<file path="src/rtl/fetch_pc_unit_if.sv">
// Instruction-memory request/ready handshake between the fetch stage (master)
// and the instruction memory (slave).
interface fetch_pc_unit_if;
    logic        imem_req;
    logic [31:0] imem_addr;
    logic        imem_ready;
    logic [31:0] imem_rdata;

    modport master (
        output imem_req,
        output imem_addr,
        input  imem_ready,
        input  imem_rdata
    );

    modport slave (
        input  imem_req,
        input  imem_addr,
        output imem_ready,
        output imem_rdata
    );
endinterface

</file>
<file path="src/rtl/fetch_pc_unit.sv">
// Fetch stage: PC register, imem handshake and IF/ID register with stall/flush/bubble.
// Optional macro FETCH_MISALIGN_TRAP_EN adds a sticky misalign_err trap on unaligned targets.
module fetch_pc_unit #(
    parameter logic [31:0] RESET_PC  = 32'h0000_0000,
    parameter logic [31:0] NOP_INSTR = 32'h0000_0000
) (
    input  logic                  clk,
    input  logic                  rst,
    input  logic [31:0]           nextPC,
    input  logic                  stall,
    input  logic                  flush,
    fetch_pc_unit_if.master       imem,
    output logic [31:0]           PC,
    output logic [31:0]           PCplus4,
    output logic [31:0]           if_instr,
    output logic [31:0]           if_pc,
    output logic                  if_valid
`ifdef FETCH_MISALIGN_TRAP_EN
    ,
    output logic                  misalign_err
`endif
);

    typedef enum logic [1:0] {
        IDLE    = 2'd0,
        FETCH   = 2'd1,
        STALLED = 2'd2
    } state_t;

    state_t      state_q, state_d;
    logic [31:0] pc_q, pc_d;
    logic [31:0] if_instr_q, if_instr_d;
    logic [31:0] if_pc_q, if_pc_d;
    logic        if_valid_q, if_valid_d;
    logic [31:0] hold_instr_q, hold_instr_d;
    logic [31:0] hold_pc_q, hold_pc_d;

    logic [31:0] adv_target;
    logic        adv_trap;
    logic        trapped;
    logic        do_adv;

`ifdef FETCH_MISALIGN_TRAP_EN
    logic err_q, err_d;

    // An unaligned target is loaded verbatim so the faulting address stays visible.
    assign adv_trap   = (nextPC[1:0] != 2'b00);
    assign adv_target = adv_trap ? nextPC : (nextPC & 32'hFFFF_FFFC);
    assign trapped    = err_q;
    assign misalign_err = err_q;
`else
    assign adv_trap   = 1'b0;
    assign adv_target = nextPC & 32'hFFFF_FFFC;
    assign trapped    = 1'b0;
`endif

    always_comb begin
        state_d      = state_q;
        pc_d         = pc_q;
        if_instr_d   = if_instr_q;
        if_pc_d      = if_pc_q;
        if_valid_d   = if_valid_q;
        hold_instr_d = hold_instr_q;
        hold_pc_d    = hold_pc_q;
        do_adv       = 1'b0;
`ifdef FETCH_MISALIGN_TRAP_EN
        err_d        = err_q;
`endif

        if (trapped) begin
            state_d = IDLE;
        end else if (flush) begin
            // Redirect beats stall and ready; any held or returning word is wrong-path.
            if_valid_d = 1'b0;
            if_instr_d = NOP_INSTR;
            state_d    = FETCH;
            do_adv     = 1'b1;
        end else begin
            unique case (state_q)
                IDLE: begin
                    state_d = FETCH;
                end
                FETCH: begin
                    if (imem.imem_ready) begin
                        if (stall) begin
                            hold_instr_d = imem.imem_rdata;
                            hold_pc_d    = pc_q;
                            state_d      = STALLED;
                        end else begin
                            if_instr_d = imem.imem_rdata;
                            if_pc_d    = pc_q;
                            if_valid_d = 1'b1;
                            do_adv     = 1'b1;
                        end
                    end else if (!stall) begin
                        if_valid_d = 1'b0;
                        if_instr_d = NOP_INSTR;
                    end
                end
                STALLED: begin
                    if (!stall) begin
                        if_instr_d = hold_instr_q;
                        if_pc_d    = hold_pc_q;
                        if_valid_d = 1'b1;
                        do_adv     = 1'b1;
                        state_d    = FETCH;
                    end
                end
                default: begin
                    state_d = IDLE;
                end
            endcase
        end

        if (do_adv) begin
            pc_d = adv_target;
            if (adv_trap) begin
                state_d = IDLE;
`ifdef FETCH_MISALIGN_TRAP_EN
                err_d   = 1'b1;
`endif
            end
        end
    end

    always_ff @(posedge clk) begin
        if (rst) begin
            state_q      <= IDLE;
            pc_q         <= RESET_PC;
            if_instr_q   <= NOP_INSTR;
            if_pc_q      <= 32'h0;
            if_valid_q   <= 1'b0;
            hold_instr_q <= 32'h0;
            hold_pc_q    <= 32'h0;
`ifdef FETCH_MISALIGN_TRAP_EN
            err_q        <= 1'b0;
`endif
        end else begin
            state_q      <= state_d;
            pc_q         <= pc_d;
            if_instr_q   <= if_instr_d;
            if_pc_q      <= if_pc_d;
            if_valid_q   <= if_valid_d;
            hold_instr_q <= hold_instr_d;
            hold_pc_q    <= hold_pc_d;
`ifdef FETCH_MISALIGN_TRAP_EN
            err_q        <= err_d;
`endif
        end
    end

    assign imem.imem_req  = (state_q == FETCH);
    assign imem.imem_addr = pc_q;
    assign PC             = pc_q;
    assign PCplus4        = pc_q + 32'd4;
    assign if_instr       = if_instr_q;
    assign if_pc          = if_pc_q;
    assign if_valid       = if_valid_q;

endmodule

</file>
<file path="src/flat_wrapper.sv">
// flat-port wrapper written by rule: the top's interface ports become plain ports
module fetch_pc_unit_flat 
#(
    parameter logic [31:0] RESET_PC  = 32'h0000_0000,
    parameter logic [31:0] NOP_INSTR = 32'h0000_0000
)
  (clk, rst, nextPC, stall, flush, PC, PCplus4, if_instr, if_pc, if_valid, imem_imem_req, imem_imem_addr, imem_imem_ready, imem_imem_rdata);
  fetch_pc_unit_if imem_i ();
  input  logic clk;
  input  logic rst;
  input  logic [31:0] nextPC;
  input  logic stall;
  input  logic flush;
  output logic [31:0] PC;
  output logic [31:0] PCplus4;
  output logic [31:0] if_instr;
  output logic [31:0] if_pc;
  output logic if_valid;
  output wire logic [$bits(imem_i.imem_req)-1:0] imem_imem_req;
  output wire logic [$bits(imem_i.imem_addr)-1:0] imem_imem_addr;
  input wire logic [$bits(imem_i.imem_ready)-1:0] imem_imem_ready;
  input wire logic [$bits(imem_i.imem_rdata)-1:0] imem_imem_rdata;
  assign imem_imem_req = imem_i.imem_req;
  assign imem_imem_addr = imem_i.imem_addr;
  assign imem_i.imem_ready = imem_imem_ready;
  assign imem_i.imem_rdata = imem_imem_rdata;
  fetch_pc_unit #(.RESET_PC(RESET_PC), .NOP_INSTR(NOP_INSTR)) u_core (.clk(clk), .rst(rst), .nextPC(nextPC), .stall(stall), .flush(flush), .imem(imem_i), .PC(PC), .PCplus4(PCplus4), .if_instr(if_instr), .if_pc(if_pc), .if_valid(if_valid));
endmodule
</file>
<file path="config.mk">
export PLATFORM = asap7
export DESIGN_NAME = fetch_pc_unit_flat
export DESIGN_NICKNAME = d
export VERILOG_FILES = /design/src/rtl/fetch_pc_unit_if.sv /design/src/rtl/fetch_pc_unit.sv /design/src/flat_wrapper.sv
export SDC_FILE = /design/constraint.sdc
export NUM_CORES = 1
export LEC_CHECK = 0
export BUFFER_PORTS_ARGS = -buffer_cell BUFx2_ASAP7_75t_R
export CAP_MARGIN = 0
export CORE_ASPECT_RATIO = 1.1
export CORE_MARGIN = 1.5
export CORE_UTILIZATION = 35
export CORNER = BC
export CTS_CLUSTER_SIZE = 8
export DETAILED_ROUTE_END_ITERATION = 10
export HOLD_SLACK_MARGIN = 5.0
export SYNTH_ARGS = -nofsm -noshare
export SYNTH_HDL_FRONTEND = slang
export SYNTH_SLANG_ARGS = --single-unit
</file>
<file path="constraint.sdc">
# times in ps, capacitances in fF
create_clock -name clk -period 315 [get_ports clk]
set_input_delay 63 -clock clk [delete_from_list [all_inputs] [get_ports clk]]
set_output_delay 63 -clock clk [all_outputs]
set_load 10 [all_outputs]
</file>
==> impl_results.md, run 1 <==
- Slew HR: 0.544
- Core area: 321 sq um
- Diodes inserted: 0
- Crit-path cells: OR5x1 > OR3x2 > OR4x2 > OR4x1 > XNOR2x1 > BUFx6f
- Fmax: 2940 MHz
- Nets: 1194
- First-pass GRT wire length: 4.37 mm
- Final Max Slew Viols: 0
- Sequential area share after synthesis: 0.400
- Failing checks: negative setup slack
- Worst setup path end: PCplus4[29]
- Reg2reg end: u_core.hold_pc_q[22]$_SDFFE_PP0P_
- Critical path peak fanout: 7
- Total number of vias: 8594
- CP peak stage delay: 39 ps
- Worst setup SP type: flop
- Synth area leader: DFFHQNx1
- Seq pwr share: 0.380
- Worst r2r path cells: 6
- Max clock buf depth: 2
- Non-Filler Instances: 1276
- Number of global-route vias before repair: 7880
- Global route overflow: 0
- Internal Power: 1.51 mW
- Worst VDD drop: 4.59 mV
- Port bufs: 220
- CTS sink cnt: 157
- Synth warnings: 1
- Status: complete, but fails checks
- Setup tns final: -278 ps
- Switching part of the total: 0.295
- Worst Setup End Kind: output pin
- Count of cell types in the netlist: 23
- Clk_skew: 4.23 ps
- Finished Cell Area: 139 sq um
- Clk slew on worst S/H paths: 15 ps
- Lkg Pwr: 99.1 nW
- Worst Path Required: 252 ps
- Setup CP Type: reg2out
- WP buf/inv: 1
- Synth Instances: 944
- Starting DRT DRC Count: 220
- Clock latency on the worst-skew pair: 64 ps
- Switching power: 630 uW
- Die height: 22.0 um
- Final WS setup: -25.4 ps
- Syn_area_per_cell: 0.121 sq um
- Die X: 20.2 um
- CTS tree: done
- Critical path depth in cells: 6
- Share of cells above drive strength 1: 0.538
- Die ar.: 445 sq um
- Clock group share of total power: 0.412
- Post-Place Worst Slack: 21.1 ps
- Tcrit/Tclk final: 1.08
- Clk root buf: BUFx4
- Area growth from synthesis to layout: 21.8%
- Pwr dens: 15400 mW/mm^2
- Setup violations, final: 17
- Fraction of registers with async set/reset: 0
- Crit path launch: u_core.PC[6]$_SDFFE_PP0P_
- IO Count: 231
- CP top delay family: simple AND/OR/NAND/NOR gates
- Placed Area: 130 sq um
- Tightest Hold Check Type: in2reg
- CP max stage cell: OR4x2
- Drt wl/cell: 2.21 um
- Num CTS Buffers: 17
- Gate power share: 0.208
- R2r setup slk: 64 ps
- Max_cap viols: 0
- Fin. Hold Viols: 0
- Post-Route WL: 2.83 mm
- Synth top area share: 0.400
- Vias/cell: 6.74
- TritonRoute pass-1 iters: 4
- Synth Cell Area: 114 sq um
- Hold_ws: 12.3 ps
- Largest net degree at the start of global routing: 65
- # DRC: 0
- Worst EP arrival: 277 ps
- Gr usage total: 0.0764
- FP Rows: 69
- H-tree depth: 4
- Pwr Total: 2.14 mW
- RePlAce Congestion: 0.535
- DRT antenna net count: 0
- Hold Buf Count CTS: 0
- Synth area leaders: DFFHQNx1, OA211x2, NAND2x1
- Final Core Density: 0.434
- Starting density of the core: 0.357
- Top FF cell, synth: DFFHQNx1
- Min Tclk post-route: 340 ps
- FF+latch count, synth: 157
- Dpl cells: 1232
- Worst R2R Start: u_core.state_q[1]$_SDFFE_PP0P_
- Slew @ Worst Pin: 146 ps
- Dpl hpwl: 1.94 mm
- RSZ-0062 raised after global routing: yes
==> what timing repair did <==
| item | 4_1_cts | 5_1_grt |
|---|---|---|
| pin swaps | 10 | 4 |
| gates cloned | 0 | 0 |
| setup buffers | 11 | 1 |
| endpoints found under the hold margin | 0 | 0 |
| endpoints found under the setup margin | 22 | 23 |
| resized for setup | 64 | 6 |
==> worst min-delay path by stage <==
| stage | startpoint | to | slack, ps | cells past startpoint |
|---|---|---|---|---|
| 4_1_cts | nextPC[19] | u_core.PC[19]$_SDFFE_PP0P_ | 9 | 2 |
| 3_3_place_gp | u_core.hold_instr_q[31]$_SDFFE_PP0P_ | u_core.hold_instr_q[31]$_SDFFE_PP0P_ | 51 | 2 |
| 3_5_place_dp | u_core.hold_instr_q[21]$_SDFFE_PP0P_ | u_core.hold_instr_q[21]$_SDFFE_PP0P_ | 51 | 2 |
| 2_1_floorplan | u_core.hold_instr_q[0]$_SDFFE_PP0P_ | u_core.hold_instr_q[0]$_SDFFE_PP0P_ | 50 | 2 |
| 5_1_grt | nextPC[15] | u_core.PC[15]$_SDFFE_PP0P_ | 8 | 2 |
| 6_report | nextPC[20] | u_core.PC[20]$_SDFFE_PP0P_ | 12 | 2 |
==> power groups by stage <==
stage / clock network [mW] / logic, mW / registers [mW]
after floorplan: 0 / 0.344 / 0.841
after global placement: 0 / 0.428 / 0.838
final: 0.882 / 0.445 / 0.814
after global routing: 0.918 / 0.461 / 0.815
after CTS: 0.895 / 0.446 / 0.814
after detailed placement: 0 / 0.428 / 0.838
==> layout by cell type (no fill, tap or decap), drive strengths merged, types with 8 or more instances in the layout <==
master	instances
BUF	287
DFFHQN	157
INV	138
OA211	126
NAND2	124
OA21	94
AND2	39
OR2	37
AO21	36
AND3	34
XNOR2	20
OR3	15
TIELO	8
OR4	8
==> per-layer routing <==
| layer | up-vias | global-route usage | wire length (um) |
|---|---|---|---|
| M1 | 3417 | - | - |
| M2 | 4581 | 0.170 | 1160 |
| M3 | 469 | 0.148 | 1290 |
| M4 | 127 | 0.0330 | 269 |
| M5 | 0 | 0.0224 | 106 |
| M6 | 0 | 0 | 0 |
| M7 | - | 0 | 0 |
==> layout make-up <==
cell class | count | area [sq um]
clock buffer | 25 | 5.93
clock inverter | 7 | 0.642
fill | 1671 | 182
inverter | 131 | 5.74
multi-input combinational | 548 | 55.1
sequential | 157 | 45.8
tap | 138 | 4.02
tie | 8 | 0.350
timing repair buffer | 262 | 21.8
==> cells in the mapped netlist (2+ instances only) <==
library cell / count
OR5x1: 2
OR4x1: 8
AND3x1: 34
XNOR2x2: 16
OR3x1: 14
XNOR2x1: 4
AND2x2: 39
INVx1: 131
OA211x2: 126
OAI21x1: 7
DFFHQNx1: 157
OR2x2: 37
OA21x2: 94
BUFx2: 106
AO21x1: 36
NAND2x1: 124
NOR2x1: 3
==> kinds of logic after synthesis <==
family | after synthesis | synth area share
compound gates | 265 | 0.249
flops | 157 | 0.400
buf+inv | 238 | 0.118
other cells | 1 | 0.000382
simple gates | 262 | 0.202
xor+xnor | 21 | 0.0299
==> state kept, by name, summed over array words and instances, names as in the netlist <==
signal	cells
u_core.PC	30
u_core.hold_instr_q	32
u_core.hold_pc_q	30
u_core.if_instr	32
u_core.if_pc	30
u_core.if_valid	1
u_core.state_q	2
Power figures use the tool's default switching activity.
==> inputs of run 2 (changes only) <==
Settings changed: PLACE_DENSITY from default to 0.66.
==> run 2 against run 1 <==
Net effect:
- global-route usage is 0.21 points lower
- clock power fell by 1%
- clock-buffer cell count is 4 higher
- the run still ends with negative setup slack unresolved
- final cell count is 0.47% lower
- via count is 0.84% lower
- flip-flop and latch count did not move
- sequential power hardly changed
- setup slack got worse by 0.77 ps
- die area stayed put
- combinational power about the same
==> impl_results.md, run 2 (synthesized netlist as in run 1, its figures left out) <==
- Slew HR: 0.351
- Worst Setup End Kind: output pin
- Failing checks: negative setup slack
- Core area: 321 sq um
- Most common cell after layout, fill and taps aside: BUFx2
- Fin. Hold Viols: 0
- Die ar.: 445 sq um
- Worst Path Required: 252 ps
- DRT antenna net count: 0
- Drt wl/cell: 2.19 um
- GR Util M3: 0.140
- Share of cells above drive strength 1: 0.535
- Final Max Slew Viols: 0
- H-tree depth: 4
- Clk_skew: 4.75 ps
- Pwr Total: 2.13 mW
- Clk slew on worst S/H paths: 15 ps
- Final Core Density: 0.433
- Die X: 20.2 um
- Status: complete, but fails checks
- Worst setup SP type: flop
- Max_cap viols: 0
- RSZ-0062 raised after global routing: yes
- Dpl hpwl: 1.95 mm
- Total number of vias: 8522
- Number of global-route vias before repair: 7662
- R2r setup slk: 58 ps
- Most frequent cells in the layout: BUFx2, DFFHQNx1, INVx1, OA211x2, NAND2x1
- CTS sink cnt: 157
- Num CTS Buffers: 17
- Gate power share: 0.208
- Worst VDD drop: 3.88 mV
- Max clock buf depth: 2
- Placed Area: 130 sq um
- Internal Power: 1.52 mW
- Nets: 1188
- Clock group share of total power: 0.409
- Starting density of the core: 0.357
- Port bufs: 220
- Post-Route WL: 2.78 mm
- RePlAce Congestion: 0.537
- Switching part of the total: 0.286
- Worst EP arrival: 278 ps
- Tightest Hold Check Type: in2reg
- Pwr dens: 15300 mW/mm^2
- Seq. cell area: 45.8 sq um
- GR Util M4: 0.0327
- Multi-input gate area: 55.2 sq um
- Dpl cells: 1230
- Starting DRT DRC Count: 144
- WP buf/inv: 1
- Clock latency on the worst-skew pair: 64 ps
- Fmax: 2930 MHz
- Finished Cell Area: 139 sq um
- Min Tclk post-route: 341 ps
- Post-Place Worst Slack: 19.3 ps
- M2 Resource Use GR: 0.170
- # DRC: 0
- IO Count: 231
- CP peak stage delay: 39 ps
- Switching power: 610 uW
- Critical path peak fanout: 6
- Tcrit/Tclk final: 1.08
- Clk root buf: BUFx4
- Vias/cell: 6.71
- TritonRoute pass-1 iters: 3
- Fill count: 1660
- CTS tree: done
- Area growth from synthesis to layout: 21.4%
- Largest net degree at the start of global routing: 71
- First-pass GRT wire length: 4.22 mm
- Non-Filler Instances: 1270
- Seq pwr share: 0.382
- Diodes inserted: 0
- Slew @ Worst Pin: 208 ps
- Final WS setup: -26.2 ps
- Setup violations, final: 18
- Global route overflow: 0
- FP Rows: 69
- Lkg Pwr: 98.6 nW
- Crit-path cells: OR5x1 > OR3x2 > OR4x2 > OR4x1 > XNOR2x1 > BUFx6f
- Layer with the highest usage: M2
- CP max stage cell: DFFHQNx1
- Setup CP Type: reg2out
- Gr usage total: 0.0743
- CP top delay family: simple AND/OR/NAND/NOR gates
- Die height: 22.0 um
[run 2: cell count changes in the layout (fill, tap and decap cells not counted), sizes merged]
cell	previous run	this run
BUF	287	285
INV	138	134
[run 2: final cells by class]
| cell class | instances | share of cell area |
|---|---|---|
| clock buffers | 29 | 0.0451 |
| repair buffers | 256 | 0.153 |
| well taps | 138 | 0.0290 |
| multi-input cells | 548 | 0.397 |
| flip-flops and latches | 157 | 0.330 |
| clock inverters | 3 | 0.00189 |
| tie cells | 8 | 0.00252 |
| inverters | 131 | 0.0414 |
[run 2: final timing paths]
| path | from | depth (start not counted) | to |
|---|---|---|---|
| max | u_core.PC[6]$_SDFFE_PP0P_ | 6 | PCplus4[29] |
| min | nextPC[20] | 2 | u_core.PC[20]$_SDFFE_PP0P_ |
| max reg2reg | u_core.state_q[1]$_SDFFE_PP0P_ | 5 | u_core.if_pc[2]$_SDFFE_PP0P_ |
| min reg2reg | u_core.hold_instr_q[31]$_SDFFE_PP0P_ | 2 | u_core.hold_instr_q[31]$_SDFFE_PP0P_ |
[run 2: power by group through the flow]
| stage | Sequential [mW] | Combinational, mW | Clock, mW |
|---|---|---|---|
| final | 0.814 | 0.443 | 0.872 |
| after global routing | 0.816 | 0.459 | 0.905 |
| after floorplan | 0.841 | 0.344 | 0 |
| after CTS | 0.815 | 0.445 | 0.883 |
| after detailed placement | 0.838 | 0.427 | 0 |
| after global placement | 0.838 | 0.427 | 0 |
[run 2: routing by layer]
layer / vias to the layer above / routed length (um) / part of all wire
M2: 4510 / 1130 / 0.41
M4: 129 / 277 / 0.10
M1: 3404 / - / -
M5: 0 / 102 / 0.037
M6: 0 / 0 / 0
M3: 479 / 1270 / 0.46
M7: - / 0 / 0
[run 2: worst register-to-register path, stage delays in order, from the launching register on]
cell,delay [ps]
DFFHQNx1,47
INVx1,23
AND2x2,25
BUFx6f,19
OA211x2,118
OA21x2,18
[run 2: through the flow]
| step | hold WS, ps | TNS, ps |
|---|---|---|
| final | 12.1 | -301 |
| after detailed placement | 51.2 | 0 |
| after global placement | 51.1 | 0 |
| after global routing | 7.40 | -515 |
| after floorplan | 50.5 | 0 |
| after CTS | 10.3 | -377 |
[run 2: timing repair]
action	4_1_cts	5_1_grt
resized for setup	68	3
setup buffers	7	1
hold buffers	0	0
pin swaps	8	3
endpoints found under the setup margin	23	23
==> inputs of run 3 (changes only) <==
Settings changed: SETUP_SLACK_MARGIN from default to 50.0.
==> run 3 against run 2 <==
Net effect:
- the flow still finishes with violations (negative setup slack)
- global-route usage up 0.20 points
- register-to-register slack better by 12 ps
- die area is the same
==> impl_results.md, run 3 (synthesized netlist as in run 1, its figures left out) <==
- H-tree depth: 4
- Setup violations, final: 18
- Worst EP arrival: 277 ps
- Worst setup SP type: flop
- Vias/cell: 6.79
- Die ar.: 445 sq um
- Final WS setup: -24.7 ps
- Drt wl/cell: 2.23 um
- Die height: 22.0 um
- Fin. Hold Viols: 0
- Lkg Pwr: 100 nW
- CP max stage cell: OR5x1
- Pwr Total: 2.12 mW
- Starting density of the core: 0.357
- Area growth from synthesis to layout: 22.5%
- RePlAce Congestion: 0.543
- Most common cell after layout, fill and taps aside: BUFx2
- Worst Setup End Kind: output pin
- Number of global-route vias before repair: 7962
- Starting DRT DRC Count: 220
- Clk_skew: 5.92 ps
- Tightest Hold Check Type: in2reg
- Post-Place Worst Slack: 20.0 ps
- Dpl hpwl: 1.96 mm
- Slew @ Worst Pin: 171 ps
- RSZ-0062 raised after global routing: yes
- CP peak stage delay: 38 ps
- Status: complete, but fails checks
- Final Core Density: 0.437
- Port bufs: 220
- Fmax: 2940 MHz
- Max clock buf depth: 2
- WP buf/inv: 2
- Pwr dens: 15100 mW/mm^2
- Worst VDD drop: 5.04 mV
- Die X: 20.2 um
- Final Max Slew Viols: 0
- Slew HR: 0.466
- # DRC: 0
- Max_cap viols: 0
- FP Rows: 69
- Gate power share: 0.214
- Setup CP Type: reg2out
- Clk slew on worst S/H paths: 19 ps
- DRT antenna net count: 0
- Post-Route WL: 2.84 mm
- Tcrit/Tclk final: 1.08
- Clock latency on the worst-skew pair: 65 ps
- Total number of vias: 8646
- CTS sink cnt: 157
- Largest net degree at the start of global routing: 65
- First-pass GRT wire length: 4.34 mm
- Core area: 321 sq um
- Share of cells above drive strength 1: 0.537
- Critical path peak fanout: 5
- Hold Buf Count CTS: 0
- Most frequent cells in the layout: BUFx2, DFFHQNx1, INVx1, OA211x2, NAND2x1
- Crit-path cells: OR5x1 > OR3x2 > BUFx4f > OR3x1 > OR3x1 > XNOR2x2 > BUFx6f
- TritonRoute pass-1 iters: 4
- CP most frequent cell: OR3x1
- Switching power: 630 uW
- IO Count: 231
- Worst Path Required: 252 ps
- Nets: 1191
- Switching part of the total: 0.297
- Num CTS Buffers: 17
- Min Tclk post-route: 340 ps
- Diodes inserted: 0
- Internal Power: 1.49 mW
- Clk root buf: BUFx4
- Clock group share of total power: 0.402
- Global route overflow: 0
- Hold_ws: 10.6 ps
- CP top delay family: simple AND/OR/NAND/NOR gates
- Seq pwr share: 0.384
- CTS tree: done
- Gr usage total: 0.0763
- Failing checks: negative setup slack
[run 3: final cells by class]
class                      instances  area (sq um)
clock buffer                      25          5.70
inverter                         131          5.74
clock inverter                     7         0.846
timing repair buffer             259          22.4
sequential                       157          45.8
tap                              138          4.02
multi-input combinational        548          55.3
tie                                8         0.350
fill                            1627           181
[run 3: layer usage]
metal  wire length, um  GRT usage
M4                 282     0.0304
M7                   0          0
M3                1290      0.142
M5                 116     0.0234
M6                   0          0
M2                1160      0.178
[run 3: what timing repair did]
item	CTS	global route
endpoints found under the setup margin	26	27
setup buffers	8	4
endpoints found under the hold margin	0	0
gates resized for setup	84	8
pin swaps	14	13
[run 3: stage by stage]
stage                     std cells  instance area, sq um  setup TNS, ps
final                          1273                   140           -293
after global routing           1273                   140           -486
after CTS                      1269                   140           -428
after detailed placement       1229                   130              0
after global placement         1229                   130              0
after floorplan                 951                   115              0
[run 3: power groups by stage]
stage                     clock (mW)  combinational [mW]  sequential (mW)
after CTS                      0.863               0.453            0.814
after global routing           0.885               0.469            0.815
after detailed placement           0               0.429            0.838
after global placement             0               0.429            0.838
final                          0.852               0.453            0.814
after floorplan                    0               0.345            0.841
[run 3: final timing paths]
| kind | startpoint | end | slack [ps] | depth (start not counted) |
|---|---|---|---|---|
| min | nextPC[17] | u_core.PC[17]$_SDFFE_PP0P_ | 11 | 2 |
| max | u_core.PC[5]$_SDFFE_PP0P_ | PCplus4[31] | -25 | 7 |
| min reg2reg | u_core.hold_instr_q[2]$_SDFFE_PP0P_ | u_core.hold_instr_q[2]$_SDFFE_PP0P_ | 52 | 2 |
| max reg2reg | u_core.state_q[1]$_SDFFE_PP0P_ | u_core.if_pc[16]$_SDFFE_PP0P_ | 71 | 5 |
[run 3: worst register-to-register path: stages, from the launching register on]
cell	delay (ps)
DFFHQNx1	48
INVx1	24
AND2x2	25
BUFx6f	19
OA211x2	105
OA21x2	18
